<file path="config.mk">
export PLATFORM = ihp-sg13g2
export DESIGN_NAME = zx_kbd_matrix_ctrl
export DESIGN_NICKNAME = d
export VERILOG_FILES = /design/src/rtl/zx_kbd_matrix_ctrl.sv
export SDC_FILE = /design/constraint.sdc
export NUM_CORES = 1
export LEC_CHECK = 0
export ABC_AREA = 1
export BUFFER_PORTS_ARGS = -buffer_cell sg13g2_buf_4
export CORE_MARGIN = 30
export CORE_UTILIZATION = 40
export DETAILED_ROUTE_END_ITERATION = 7
export PLACE_DENSITY_LB_ADDON = 0.3
export SETUP_SLACK_MARGIN = 0.3
export SLEW_MARGIN = 5
export SYNTH_ARGS = -nofsm -noshare
export SYNTH_HDL_FRONTEND = slang
export SYNTH_SLANG_ARGS = --single-unit
</file>
<file path="constraint.sdc">
create_clock -name clk -period 4.7 [get_ports clk]
set_input_delay 0.94 -clock clk [delete_from_list [all_inputs] [get_ports clk]]
set_output_delay 0.94 -clock clk [all_outputs]
set_load 0.01 [all_outputs]
</file>
<file path="src/rtl/zx_kbd_matrix_ctrl.sv">
// zx_kbd_matrix_ctrl
//   Turns the PS/2 set-2 scancode byte stream from the UART receiver into the
//   ZX Spectrum 8x5 keyboard matrix. It tracks make and break codes, and it
//   answers ULA port-0xFE reads with active-low column data.
//
// Ports
//   clk        system clock
//   rst        synchronous active-high reset; clears all state
//   rx_data    scancode byte
//   rx_valid   single-cycle byte strobe; every byte is accepted
//   kbd_clear  synchronous request to release all keys and restart parsing
//   addr_hi    CPU A[15:8]; a 0 bit selects that half-row
//   kbd_cols   registered active-low column data of the selected half-rows
//   any_key    registered, high while any matrix key is pressed
//
// Build option
//   ZX_KBD_COMPOUND_EN  adds compound keys that press CAPS together with a
//                       second key: Backspace and the four arrow keys.

module zx_kbd_matrix_ctrl #(
    parameter int SEQ_TIMEOUT = 270000
) (
    input  logic       clk,
    input  logic       rst,
    input  logic [7:0] rx_data,
    input  logic       rx_valid,
    input  logic       kbd_clear,
    input  logic [7:0] addr_hi,
    output logic [4:0] kbd_cols,
    output logic       any_key
);

    localparam int TMO_W = $clog2(SEQ_TIMEOUT + 1);
    localparam logic [TMO_W-1:0] TMO_LAST = TMO_W'(SEQ_TIMEOUT - 1);

    typedef enum logic [2:0] {IDLE, BRK, EXT, EXT_BRK, SKIP} state_t;

    state_t           state, state_next;
    logic [2:0]       skip_cnt, skip_next;
    logic [TMO_W-1:0] tmo_cnt, tmo_next;
    logic [39:0]      keys;
    logic [39:0]      matrix;
    logic             do_make, do_brk, do_clear, ext_sel;
    logic [6:0]       lk;

    // Returns {hit, bit index}; the bit index is row*5 + column.
    function automatic logic [6:0] key_lookup(input logic [7:0] code, input logic ext);
        logic [6:0] r;
        r = 7'd0;
        if (ext) begin
            case (code)
                8'h14:   r = {1'b1, 6'd36};
                8'h5A:   r = {1'b1, 6'd30};
                default: r = 7'd0;
            endcase
        end else begin
            case (code)
                8'h12, 8'h59: r = {1'b1, 6'd0};
                8'h1A: r = {1'b1, 6'd1};   8'h22: r = {1'b1, 6'd2};
                8'h21: r = {1'b1, 6'd3};   8'h2A: r = {1'b1, 6'd4};
                8'h1C: r = {1'b1, 6'd5};   8'h1B: r = {1'b1, 6'd6};
                8'h23: r = {1'b1, 6'd7};   8'h2B: r = {1'b1, 6'd8};
                8'h34: r = {1'b1, 6'd9};   8'h15: r = {1'b1, 6'd10};
                8'h1D: r = {1'b1, 6'd11};  8'h24: r = {1'b1, 6'd12};
                8'h2D: r = {1'b1, 6'd13};  8'h2C: r = {1'b1, 6'd14};
                8'h16: r = {1'b1, 6'd15};  8'h1E: r = {1'b1, 6'd16};
                8'h26: r = {1'b1, 6'd17};  8'h25: r = {1'b1, 6'd18};
                8'h2E: r = {1'b1, 6'd19};  8'h45: r = {1'b1, 6'd20};
                8'h46: r = {1'b1, 6'd21};  8'h3E: r = {1'b1, 6'd22};
                8'h3D: r = {1'b1, 6'd23};  8'h36: r = {1'b1, 6'd24};
                8'h4D: r = {1'b1, 6'd25};  8'h44: r = {1'b1, 6'd26};
                8'h43: r = {1'b1, 6'd27};  8'h3C: r = {1'b1, 6'd28};
                8'h35: r = {1'b1, 6'd29};  8'h5A: r = {1'b1, 6'd30};
                8'h4B: r = {1'b1, 6'd31};  8'h42: r = {1'b1, 6'd32};
                8'h3B: r = {1'b1, 6'd33};  8'h33: r = {1'b1, 6'd34};
                8'h29: r = {1'b1, 6'd35};  8'h14: r = {1'b1, 6'd36};
                8'h3A: r = {1'b1, 6'd37};  8'h31: r = {1'b1, 6'd38};
                8'h32: r = {1'b1, 6'd39};
                default: r = 7'd0;
            endcase
        end
        return r;
    endfunction

    // Parser state register
    always_ff @(posedge clk) begin
        if (rst) begin
            state    <= IDLE;
            skip_cnt <= 3'd0;
            tmo_cnt  <= '0;
        end else begin
            state    <= state_next;
            skip_cnt <= skip_next;
            tmo_cnt  <= tmo_next;
        end
    end

    // Parser next state and byte classification; kbd_clear beats rx_valid
    always_comb begin
        state_next = state;
        skip_next  = skip_cnt;
        tmo_next   = '0;
        do_make    = 1'b0;
        do_brk     = 1'b0;
        do_clear   = 1'b0;
        ext_sel    = (state == EXT) || (state == EXT_BRK);
        if (kbd_clear) begin
            do_clear   = 1'b1;
            state_next = IDLE;
            skip_next  = 3'd0;
        end else if (rx_valid) begin
            if (rx_data == 8'h00 || rx_data == 8'hAA || rx_data == 8'hFF) begin
                do_clear   = 1'b1;
                state_next = IDLE;
                skip_next  = 3'd0;
            end else begin
                case (state)
                    IDLE: begin
                        if (rx_data == 8'hF0) state_next = BRK;
                        else if (rx_data == 8'hE0) state_next = EXT;
                        else if (rx_data == 8'hE1) begin
                            state_next = SKIP;
                            skip_next  = 3'd7;
                        end else do_make = 1'b1;
                    end
                    BRK: begin
                        do_brk     = 1'b1;
                        state_next = IDLE;
                    end
                    EXT: begin
                        if (rx_data == 8'hF0) state_next = EXT_BRK;
                        else begin
                            do_make    = 1'b1;
                            state_next = IDLE;
                        end
                    end
                    EXT_BRK: begin
                        do_brk     = 1'b1;
                        state_next = IDLE;
                    end
                    SKIP: begin
                        skip_next = skip_cnt - 3'd1;
                        if (skip_cnt <= 3'd1) state_next = IDLE;
                    end
                    default: state_next = IDLE;
                endcase
            end
        end else if (state != IDLE) begin
            // Abandon a stalled prefix sequence after SEQ_TIMEOUT quiet cycles.
            if (tmo_cnt >= TMO_LAST) begin
                state_next = IDLE;
                skip_next  = 3'd0;
            end else begin
                tmo_next = tmo_cnt + 1'b1;
            end
        end
    end

    assign lk = key_lookup(rx_data, ext_sel);

    // Direct key matrix; repeated makes and stray breaks are harmless
    always_ff @(posedge clk) begin
        if (rst || do_clear) keys <= '0;
        else if (lk[6] && do_make) keys[lk[5:0]] <= 1'b1;
        else if (lk[6] && do_brk) keys[lk[5:0]] <= 1'b0;
    end

`ifdef ZX_KBD_COMPOUND_EN
    logic [4:0] comp;
    logic [4:0] comp_hit;

    // One-hot compound key: bit0 Backspace, bit1 left, bit2 down, bit3 up, bit4 right
    always_comb begin
        comp_hit = 5'd0;
        if (!ext_sel) begin
            if (rx_data == 8'h66) comp_hit = 5'b00001;
        end else begin
            case (rx_data)
                8'h6B:   comp_hit = 5'b00010;
                8'h72:   comp_hit = 5'b00100;
                8'h75:   comp_hit = 5'b01000;
                8'h74:   comp_hit = 5'b10000;
                default: comp_hit = 5'd0;
            endcase
        end
    end

    always_ff @(posedge clk) begin
        if (rst || do_clear) comp <= 5'd0;
        else if (do_make) comp <= comp | comp_hit;
        else if (do_brk) comp <= comp & ~comp_hit;
    end

    // Compound keys are ORed over the direct matrix so a held Shift survives
    // the release of a compound key.
    always_comb begin
        matrix     = keys;
        matrix[0]  = keys[0] | (|comp);
        matrix[20] = keys[20] | comp[0];
        matrix[19] = keys[19] | comp[1];
        matrix[24] = keys[24] | comp[2];
        matrix[23] = keys[23] | comp[3];
        matrix[22] = keys[22] | comp[4];
    end
`else
    assign matrix = keys;
`endif

    logic [4:0] sel;

    always_comb begin
        sel = 5'd0;
        for (int r = 0; r < 8; r++) begin
            if (!addr_hi[r]) sel = sel | matrix[r*5 +: 5];
        end
    end

    // Registered read path
    always_ff @(posedge clk) begin
        if (rst) begin
            kbd_cols <= 5'h1F;
            any_key  <= 1'b0;
        end else begin
            kbd_cols <= ~sel;
            any_key  <= |matrix;
        end
    end

endmodule

</file>
# [Word level (Yosys, flattened, before mapping)]
# Memories as Yosys holds them, arrays and structs flattened.
# Cells that the tools add are included.
[totals] n_memories=1 input_bits=20 out_inout_bits=6 elab_cells=107 ff_bits=71 rom_bits=896
[op_classes] eq_ne=17 n_lt_le_gt_ge=4 n_reduce_logical=19 n_mux=46 bitwise=12 n_addsub=2
[mem_list] memory="(name not given)" depth=128 word_bits=7 read_ports=1 rd_ports_with_merged_regs=0 wr=0 line_no="57" text="case (code)"
[ops] op="$mux 40" count=2
[ops] op="$and 40x40->40" count=1
[ops] op="$eq 8x8->1 const B" count=5
[ops] op="$mux 5" count=8
[ops] op="$not 40->40" count=1
[ops] op="$or 40x40->40" count=1
[ops] op="$reduce_or 40->1" count=1
[ops] op="$mux 3" count=13
[ops] op="$or 5x5->5" count=7
[ops] op="$add 19x1->19 const B" count=1
[ops] op="$ge 19x19->1 const B" count=1
[ops] op="$ne 4x4->1 const B" count=4
[ops] op="$mux 1" count=15
[ops] op="$mux 7" count=2
[ops] op="$pmux 7 s2" count=1
[ops] op="$pmux 3 s3" count=1
[ops] op="$eq 8x5->1 const B" count=1
[ops] op="$eq 8x7->1 const B" count=1
[ops] op="$logic_not 8->1" count=1
[ops] op="$lt 6x7->1 const B" count=1
[ops] op="$demux 1 s6" count=1
[ops] op="$eq 3x2->1 const B" count=2
[ops] op="$ge 6x1->1 const B" count=1
[ops] op="$ne 6x6->1 const B" count=1
[ops] op="19 further kinds" count=27

# [Longest topological paths before layout]
# Gate-level depths: netlist of the first run.
[logic_depth] depth_word=16 depth_mapped=19

# [Least setup slack after synthesis of the first run]
# OpenSTA, ideal clock, no wires.
[synth_timing] kind="input-to-reg" from="input port rx_data[0]" to="register keys[3]" arrival_time_ps=2044 path_slack_ps=2537 setup_time_ps=119 stages=19 cell_sequence="buf_16 -> inv_4 -> nand2_2 -> nor2_2 -> nand3_1 -> buf_4 -> inv_4 -> nor2_2 -> nand2_2 -> nand2b_2 -> nor2_2 -> nand2_1 -> nor2b_2 -> nand2_2 -> nor2b_2 -> buf_4 -> nand3_1 -> nand2_1 -> nor2_1"
[synth_between] elab_chain_cells=11
[synth_lines] element="start, declared" line_no="25" text="input logic [7:0] rx_data,"
[synth_lines] element="$mem_v2 128x7 (tied with other cells)"
[synth_lines] element="$mux 7 / $pmux 7 s2 (equally long branches)" line_no="57, 51"
[synth_lines] element="$mux 7" line_no="50" text="if (ext) begin"
[synth_lines] element="$lt 6x7->1 (implied by the code) / $ge 6x1->1 (equally long branches)" line_no="164, 165"
[synth_lines] element="$logic_and 1x1->1 (implied by the code)" line_no="164, 165"
[synth_lines] element="$mux 1 (implied by the code)" line_no="164, 165"
[synth_lines] element="$demux 1 s6" line_no="164, 165"
[synth_lines] element="$not 40->40 (no line)"
[synth_lines] element="$and 40x40->40 (no line)"
[synth_lines] element="$mux 40" line_no="165" text="else if (lk[6] && do_brk) keys[lk[5:0]] <= 1'b0;"
[synth_lines] element="$mux 40" line_no="164" text="else if (lk[6] && do_make) keys[lk[5:0]] <= 1'b1;"
[synth_lines] element="end signal, assigned" line_no="163" text="if (rst || do_clear) keys <= '0;"
[synth_lines] element="end signal, assigned by index" line_no="164"
[synth_lines] element="end signal, assigned by index" line_no="165"
[synth_lines] element="end, declared" line_no="41" text="logic [39:0] keys;"
# Parallel ways exist; a longest one is shown, timed or not. The select of a mux whose other input is x is not followed.
# A chain may end at the register's enable or synchronous reset.

# [Worst setup path in the final report of the first run]
[layout_timing] from="input port rx_data[2]" to="register keys[8]"
# The elaborated chain is that of the path after synthesis.

==> results of run 1 <==
==> synthesized netlist by cell type <==
master,n,area (um2)
nor2b_2,13,165
buf_4,7,102
nor4_1,12,131
nand3_1,58,526
a21oi_1,62,562
nand2_2,17,185
nor3_1,20,181
and2_1,2,18.1
inv_4,2,21.8
inv_1,63,343
a22oi_1,21,228
nand2_1,135,980
xnor2_1,1,14.5
nand2b_1,8,72.6
dfrbpq_1,71,3480
nand3b_1,1,12.7
inv_8,1,18.1
buf_8,5,118
nor2b_1,8,72.6
a221oi_1,1,14.5
inv_2,5,36.3
tiehi,1,7.26
buf_1,4,29.0
nor2_2,14,152
o21ai_1,13,118
nand2b_2,1,14.5
nor3_2,5,81.6
nor2_1,85,617
or2_1,1,9.07
a21oi_2,2,29.0
buf_2,11,99.8
buf_16,2,90.7
nand4_1,13,142
==> metrics by stage <==
step / utilization [%] / hold WS, ps / instance area, um2 / power, mW / setup slack, ps
2_1_floorplan: - / 246 / 9180 / 0.886 / 2540
3_3_place_gp: 44.0 / 257 / 9290 / 0.905 / 1850
3_5_place_dp: 44.0 / 263 / 9290 / 0.906 / 1770
4_1_cts: 47.8 / 270 / 10100 / 1.64 / 2090
5_1_grt: 47.8 / 276 / 10100 / 1.67 / 1890
6_report: 47.8 / 271 / 10100 / 1.63 / 2050
==> logic make-up (layout without fill, tap and decap cells) <==
| group | count (synthesis) | count (layout) | synth area share (%) |
|---|---|---|---|
| and+or+nand+nor | 393 | 393 | 38.8 |
| buffers and inverters | 100 | 148 | 9.90 |
| xor gates and xnor gates | 1 | 1 | 0.167 |
| other | 1 | 71 | 0.0837 |
| DFF | 71 | 71 | 40.1 |
| AOI/OAI and AO/OA | 99 | 99 | 11.0 |
==> path summary, 6_finish.rpt <==
path	cells past startpoint	start	to
setup / recovery	18	rx_data[2]	keys[8]
hold / removal	1	tmo_cnt[0]	tmo_cnt[0]
setup reg to reg	15	state[1]	keys[10]
hold reg to reg	1	tmo_cnt[0]	tmo_cnt[0]
==> state kept, by name, summed over array words and instances (netlist names) <==
signal / cells
skip_cnt: 3
any_key: 1
keys: 40
tmo_cnt: 19
kbd_cols: 5
state: 3
==> worst reg2reg max path, stage by stage (launching register included) <==
cell and delay, ps:
dfrbpq_1 200, inv_1 40, nor2_1 180, inv_2 150, nor2_2 110, nand2_2 90, nand2b_2 40, nor2_2 40
nand3_1 60, buf_1 160, buf_1 200, buf_1 180, buf_1 200, nand3_1 120, nand2_1 70, nor2_1 40
==> per-layer routing <==
| metal | share of wire (%) | vias up | global-route usage [%] |
|---|---|---|---|
| Metal4 | 3.3 | 2 | 0.0412 |
| Metal3 | 42 | 116 | 8.39 |
| Metal5 | 0.10 | - | 0 |
| Metal1 | - | 2391 | - |
| Metal2 | 55 | 2020 | 14.2 |
==> where the power goes <==
part	internal, mW	total [mW]	switching (mW)
registers	0.814	0.814	0.000523
clock network	0.514	0.728	0.213
logic	0.0283	0.0868	0.0584
total	1.36	1.63	0.272
==> area by class of cell <==
cell class                      count  area (um2)  share of cell area (%)
Clock buffer                       17         749                    7.43
Clock inverter                      9        49.0                   0.486
Inverter                           71         419                    4.15
Multi-Input combinational cell    493        4330                    42.9
Sequential cell                    71        3480                    34.5
Tie cell                           71         515                    5.11
Timing Repair Buffer               51         552                    5.47
==> metrics.cfg, run 1 <==
[status]
run_status=finished with violations
violations=max-fanout violations

[synthesis]
avgSynthCellArea_um2=13.0
synthCells=665
synth.distinct_cells=33
ys_warn_count=1
mappedNetlistArea_um2=8670
ys_seq_area_share_pct=40.1
ys_ff_latch=71

[placed_design]
dp_cells=757
place.gp.congestion=0.489
dp_hpwl_um=13600
io_buffer_count=25

[die]
dieArea_um2=42900
initial_utilization_pct=41.1
rows=38
ioPinCount=26
core_um2=21100
num_tap_cells=0
die_y_um=207
die_w_um=207

[sta]
fmax_mhz=378
finalSetupViolations=0
drv_fanout=1
setup_tns_ps=0
worst_slew_pin_slew_ps=434
worst_clock_skew_ps=11.3
rsz0062_at_grt=false
period_share_pct=56.3
worst_slew_margin_rel_pct=82.7
slew_viol_final=0
finalHoldViolCount=0
layout_min_cycle_time_ps=2650

[routing]
viasPerCell=5.78
first_iter_violations=323
antenna_left=0
num_vias=4529
wl_metal4_um=557
wl_per_cell_um=21.7
drt-pass1-iter-count=4
route.layer.metal2.wl_um=9310
wirelength_um=17000
drc_errors=0
wl_metal3_um=7090

[setup_path]
crit_top_cell=buf_1
cp_slowest_stage_delay_ps=300
cp_slowest_cell=nand3_1
path_cells=buf_4, inv_1, nand2_2, nor2_2, nand3_1, inv_4, nor2_2, nand2_2, nand2b_2, nor2_2, nand3_1, buf_1, buf_1, buf_1, buf_1, nand3_1, nand2_1, nor2_1
crit_fanout=8
cp.required_ps=4870
cp-end-kind=flip-flop
path_class=in -> reg
critPathBufInv=7
crit_path_start_kind=input pin
path_delay_family=simple AND/OR/NAND/NOR gates
r2r_slack_ps=2730
worstPathArrival_ps=2820

[clock_tree]
worstSkewPairLatency_ps=300
cts.repair.resized=0
cts_buffer_depth=2
cts_setup_buffers=0
cts_tree=done
h-tree-depth=4
path_clk_slew_ps=30
clock_sinks=71
hold_buffers=0
cts_root_buf=buf_8
cts_buffers=17

[cells_and_area]
instances_no_fill=783
fillers=1299
mostFrequentLayoutCell=nand2_1
final_layout_size_suffix_gt1_share_pct=13.0
nNetsFinal=796
mostFrequentLayoutCells=135 x nand2_1, 85 x nor2_1, 72 x inv_1, 71 x dfrbpq_1, 71 x tiehi
diodes=0
area_growth_pct=16.4

[global_routing]
grt-ovfl-total=0
antenna_found_initial=0
grt_pass1_vias=4576
grt_use_total_pct=5.50
grt_max_degree=17
grt_pass1_wl_um=27800

[worst_hold_path]
hp-class=reg -> reg

[power_and_ir_drop]
p_per_area_nw_per_um2=161
ir_drop_mv=1.56
power.leakage_nw=728

[flow_run]
maxCapViolations=0

(Power assumes the default switching activity.)
==> run 2, diff against run 1 <==
Clock period 4.7 ns to 2.5 ns, I/O delays scaled along.
==> metrics.cfg, run 2 (synthesized netlist as in run 1, its figures left out) <==
[status]
run_status=finished with violations
violations=max-fanout violations

[setup_path]
crit_path_start_kind=input pin
r2r-end=keys[35]
r2r_slack_ps=770
r2r_start=state[0]
reg2regPathDepth=11
crit_fanout=8
path_cells=buf_4, buf_1, nand2_2, nand3_1, nor2_2, nand2_1, nand2_1, nand2_1, nand2_1, nand2_1, o21ai_1, buf_2, nand3_1, nand2_1, nor2_1
path_class=in -> reg
cp_slowest_stage_delay_ps=350
cp-end-kind=flip-flop
worstPathArrival_ps=2170
crit_top_cell=nand2_1
cp.required_ps=2670
cp_slowest_cell=o21ai_1

[die]
ioPinCount=26
num_tap_cells=0
die_w_um=207
core_um2=21100
die_y_um=207
rows=38
dieArea_um2=42900
initial_utilization_pct=41.1

[routing]
wl_per_cell_um=21.9
antenna_left=0
num_vias=4652
wl_metal4_um=945
wl_metal3_um=7190
route.layer.metal2.wl_um=9140
wirelength_um=17300
viasPerCell=5.88
drt-pass1-iter-count=5
drc_errors=0
first_iter_violations=320

[sta]
fmax_mhz=500
finalHoldViolCount=0
slew_viol_final=0
finalSetupViolations=0
setup_tns_ps=0
rsz0062_at_grt=false
period_share_pct=80.0
worst_slew_pin_slew_ps=380
drv_fanout=1
layout_min_cycle_time_ps=2000
worst_clock_skew_ps=6.89
worst_slew_margin_rel_pct=84.8

[clock_tree]
path_clk_slew_ps=30
cts.repair.resized=0
cts_tree=done
clock_sinks=71
cts_setup_buffers=0
h-tree-depth=4
cts_buffers=17
cts_root_buf=buf_8
hold_buffers=0
cts_buffer_depth=2
worstSkewPairLatency_ps=290

[cells_and_area]
largest_registers=keys x40, tmo_cnt x19, kbd_cols x5
mostFrequentLayoutCells=135 x nand2_1, 85 x nor2_1, 72 x inv_1, 71 x dfrbpq_1, 71 x tiehi
largest_reg_flops=40
area_growth_pct=17.1
largest-register=keys
final_layout_size_suffix_gt1_share_pct=13.1
diodes=0
final_cell_area_um2=10200
fin_util_pct=48.1
nNetsFinal=804
instances_no_fill=791
mostFrequentLayoutCell=nand2_1
fillers=1304

[global_routing]
grt_use_total_pct=5.57
grt_max_degree=17
antenna_found_initial=0
grt_pass1_vias=4519
grt_pass1_wl_um=28000
grt-ovfl-total=0

[placed_design]
dp_cells=763
io_buffer_count=25
dp_hpwl_um=13800
place.gp.congestion=0.502
dpl-instance-area_um2=9340

[power_and_ir_drop]
p_per_area_nw_per_um2=302
totalPowerFinal_mw=3.06
ir_drop_mv=4.08
power.leakage_nw=725

[worst_hold_path]
hp-class=reg -> reg
hold_depth=1
hp-start=tmo_cnt[0]
hold_end=tmo_cnt[0]

[flow_run]
maxCapViolations=0

-- run 2: final cells by class --
cell class / instances / area, um2 / share of cell area [%]
tie cells: 71 / 515 / 5.08
clock inverters: 9 / 49.0 / 0.483
flip-flops and latches: 71 / 3480 / 34.3
multi-input cells: 493 / 4330 / 42.6
inverters: 71 / 419 / 4.13
clock buffers: 17 / 749 / 7.38
repair buffers: 59 / 613 / 6.04
-- run 2: worst max path at each step --
stage	start	to	cells after the start
3_5_place_dp	rx_data[2]	keys[31]	15
5_1_grt	rx_data[2]	keys[31]	16
6_report	rx_data[0]	keys[24]	15
2_1_floorplan	rx_data[0]	keys[3]	19
3_3_place_gp	rx_data[0]	keys[25]	15
4_1_cts	rx_data[0]	keys[24]	15
-- run 2: critical path: cells and delay by family --
kind	cells	cell delay, ps
AOI/OAI and AO/OA	1	350
buffers and inverters	3	430
and+or+nand+nor	11	910
-- run 2: through the flow --
| stage | hold slack (ps) | setup WS, ps |
|---|---|---|
| after floorplan | 246 | 777 |
| after global placement | 256 | 238 |
| after detailed placement | 263 | 243 |
| after CTS | 273 | 553 |
| after global routing | 293 | 344 |
| final | 268 | 500 |
-- run 2: routing by layer --
layer   share of wire (%)  vias to the layer above  track usage [%]
Metal1                  -                     2416                -
Metal2                 53                     2055             14.2
Metal3                 42                      173             8.37
Metal4                5.5                        8            0.340
Metal5               0.25                        -                0
-- run 2: power breakdown --
part           total [mW]  internal [mW]  switching [mW]
sequential           1.53           1.53        0.000888
clock                1.37          0.967           0.398
combinational       0.165         0.0542           0.111
==> run 3, diff against run 2 <==
Settings changed: ABC_AREA 1 to 0.
Clock period 2.5 ns to 1.71 ns, I/O delays scaled along.
==> metrics.cfg, run 3 <==
[status]
run_status=finished with violations
violations=max-fanout violations

[setup_path]
worstPathArrival_ps=1850
critPathBufInv=4
crit_path_start_kind=input pin
crit_fanout=6
path_class=in -> reg
path_delay_family=simple AND/OR/NAND/NOR gates
cp.required_ps=1890
cp-end-kind=flip-flop
path_cells=buf_4, buf_8, or2_1, nor4_2, or3_1, buf_2, or2_1, or4_1, nor4_2, buf_2, nand2_2, mux2_1
cp_slowest_cell=or4_1
cp_slowest_stage_delay_ps=270

[sta]
slew_viol_final=0
setup_tns_ps=0
finalSetupViolations=0
drv_fanout=1
rsz0062_at_grt=true
period_share_pct=97.5
worst_slew_margin_rel_pct=90.4
worst_slew_pin_slew_ps=240
finalHoldViolCount=0
layout_min_cycle_time_ps=1670
layout_setup_ws_ps=43.4
worst_clock_skew_ps=16.0
fmax_mhz=600

[synthesis]
synth_xor_area_share_pct=2.91
synth_area_leaders=dfrbpq_1 39%, mux2_1 7.3%, nand2_1 4.7%
ys_seq_area_share_pct=38.7
synthCells=594
synth-simple-area-share_pct=32.4
synth_comb_area_leader=simple AND/OR/NAND/NOR gates
yosys.area.top_type=dfrbpq_1
synth.most_common_cell=dfrbpq_1
avgSynthCellArea_um2=15.1
synth_mux_area_share_pct=7.27
yosysTopAreaCellShare_pct=38.7
ys_ff_latch=71
synth.distinct_cells=38
mappedNetlistArea_um2=8990
ys_warn_count=1
synth_commonest_cells=71 x dfrbpq_1, 58 x nand2_1, 45 x and2_1, 45 x nor2_1, 36 x mux2_1
synth_compound_area_share_pct=11.4
synthFlopType=dfrbpq_1

[clock_tree]
path_clk_slew_ps=30
worstSkewPairLatency_ps=300
cts_root_buf=buf_8
cts_tree=done
cts_buffers=17
clock_sinks=71
h-tree-depth=4
cts_buffer_depth=2

[power_and_ir_drop]
seqPwrFrac_pct=47.9
p_per_area_nw_per_um2=363
power.leakage_nw=667
power_switching_mw=0.784
ir_drop_mv=7.70
pwr-share-comb_pct=8.5
pwr-share-clk_pct=43.6
p_int_mw=3.89
swShare_pct=16.8
totalPowerFinal_mw=4.67

[die]
initial_utilization_pct=40.8
die_w_um=210
die_y_um=210
core_um2=22000
ioPinCount=26
dieArea_um2=44100
num_tap_cells=0
rows=39

[cells_and_area]
mostFrequentLayoutCells=149 x buf_1, 71 x tiehi, 68 x dfrbpq_1, 42 x and2_1
largest-register=keys
largest_registers=keys x40, tmo_cnt x19, kbd_cols x5
area_growth_pct=43.2
nNetsFinal=898
diodes=0
fillers=1190
mostFrequentLayoutCell=buf_1
largest_reg_flops=40
final_layout_size_suffix_gt1_share_pct=23.7

[global_routing]
antenna_found_initial=0
grt_pass1_vias=5051
grt_pass1_wl_um=32100
grt_use_total_pct=6.11
grt_max_degree=17
grt-ovfl-total=0

[flow_run]
maxCapViolations=0

[routing]
drt-pass1-iter-count=4
num_vias=5229
antenna_left=0
wl_per_cell_um=23.1
wirelength_um=20600
viasPerCell=5.87
first_iter_violations=358
drc_errors=0

[placed_design]
io_buffer_count=25
place.gp.congestion=0.490
dp_hpwl_um=15300
pre_cts_slack_ps=-270

[worst_hold_path]
hp-class=in -> reg

run 3: cell count changes in the layout (fill, tap and decap cells not counted), sizes merged, moves of 36 or more:
cell / previous run / this run
mux2: 0 / 36
nand3: 58 / 20
and2: 2 / 45
buf: 76 / 265
a21oi: 64 / 25
inv: 80 / 28
nand2: 152 / 58
nor2: 99 / 48
run 3: cell type report:
class / count / area, um2 / share of cell area, %
inverters: 19 / 103 / 0.804
clock inverters: 9 / 49.0 / 0.381
flip-flops and latches: 71 / 3480 / 27.1
repair buffers: 242 / 2760 / 21.5
tie cells: 71 / 515 / 4.00
multi-input cells: 456 / 5160 / 40.1
clock buffers: 23 / 793 / 6.16
run 3: cell families after synthesis:
logic type | after synthesis
AOI/OAI and AO/OA | 98
xor gates and xnor gates | 18
buffers and inverters | 66
DFF | 71
muxes | 36
other | 1
and+or+nand+nor | 304
run 3: path summary, 6_finish.rpt:
check        cells past startpoint  slack [ps]        start          end
max                             12          40   rx_data[6]      keys[4]
min                              2         220          rst      any_key
max reg2reg                     10         110     state[1]      keys[4]
min reg2reg                      2         320  skip_cnt[2]  skip_cnt[2]
run 3: routing by layer:
layer / GRT usage, % / wire length [um]
Metal2: 16.0 / 11300
Metal3: 8.93 / 8130
Metal4: 0.304 / 1090
Metal5: 0 / 43
run 3: what timing repair did:
action	CTS	global route
setup buffers	41	30
pin swaps	48	49
hold buffers	0	0
endpoints found under the setup margin	41	58
resized for setup	79	45
run 3: stage by stage:
step | utilization [%] | hold slack [ps] | cells | cell area [um2]
6_report | 58.5 | 216 | 891 | 12900
4_1_cts | 56.4 | 215 | 861 | 12400
3_3_place_gp | 48.9 | 268 | 788 | 10800
5_1_grt | 58.5 | 191 | 891 | 12900
2_1_floorplan | - | 259 | 664 | 9690
3_5_place_dp | 48.9 | 278 | 788 | 10800
run 3: power groups by stage:
stage,clock network (mW),registers [mW],logic (mW)
after floorplan,0,2.26,0.208
after global placement,0,2.26,0.302
after detailed placement,0,2.26,0.307
after CTS,2.07,2.24,0.357
after global routing,2.15,2.24,0.428
final,2.04,2.24,0.398
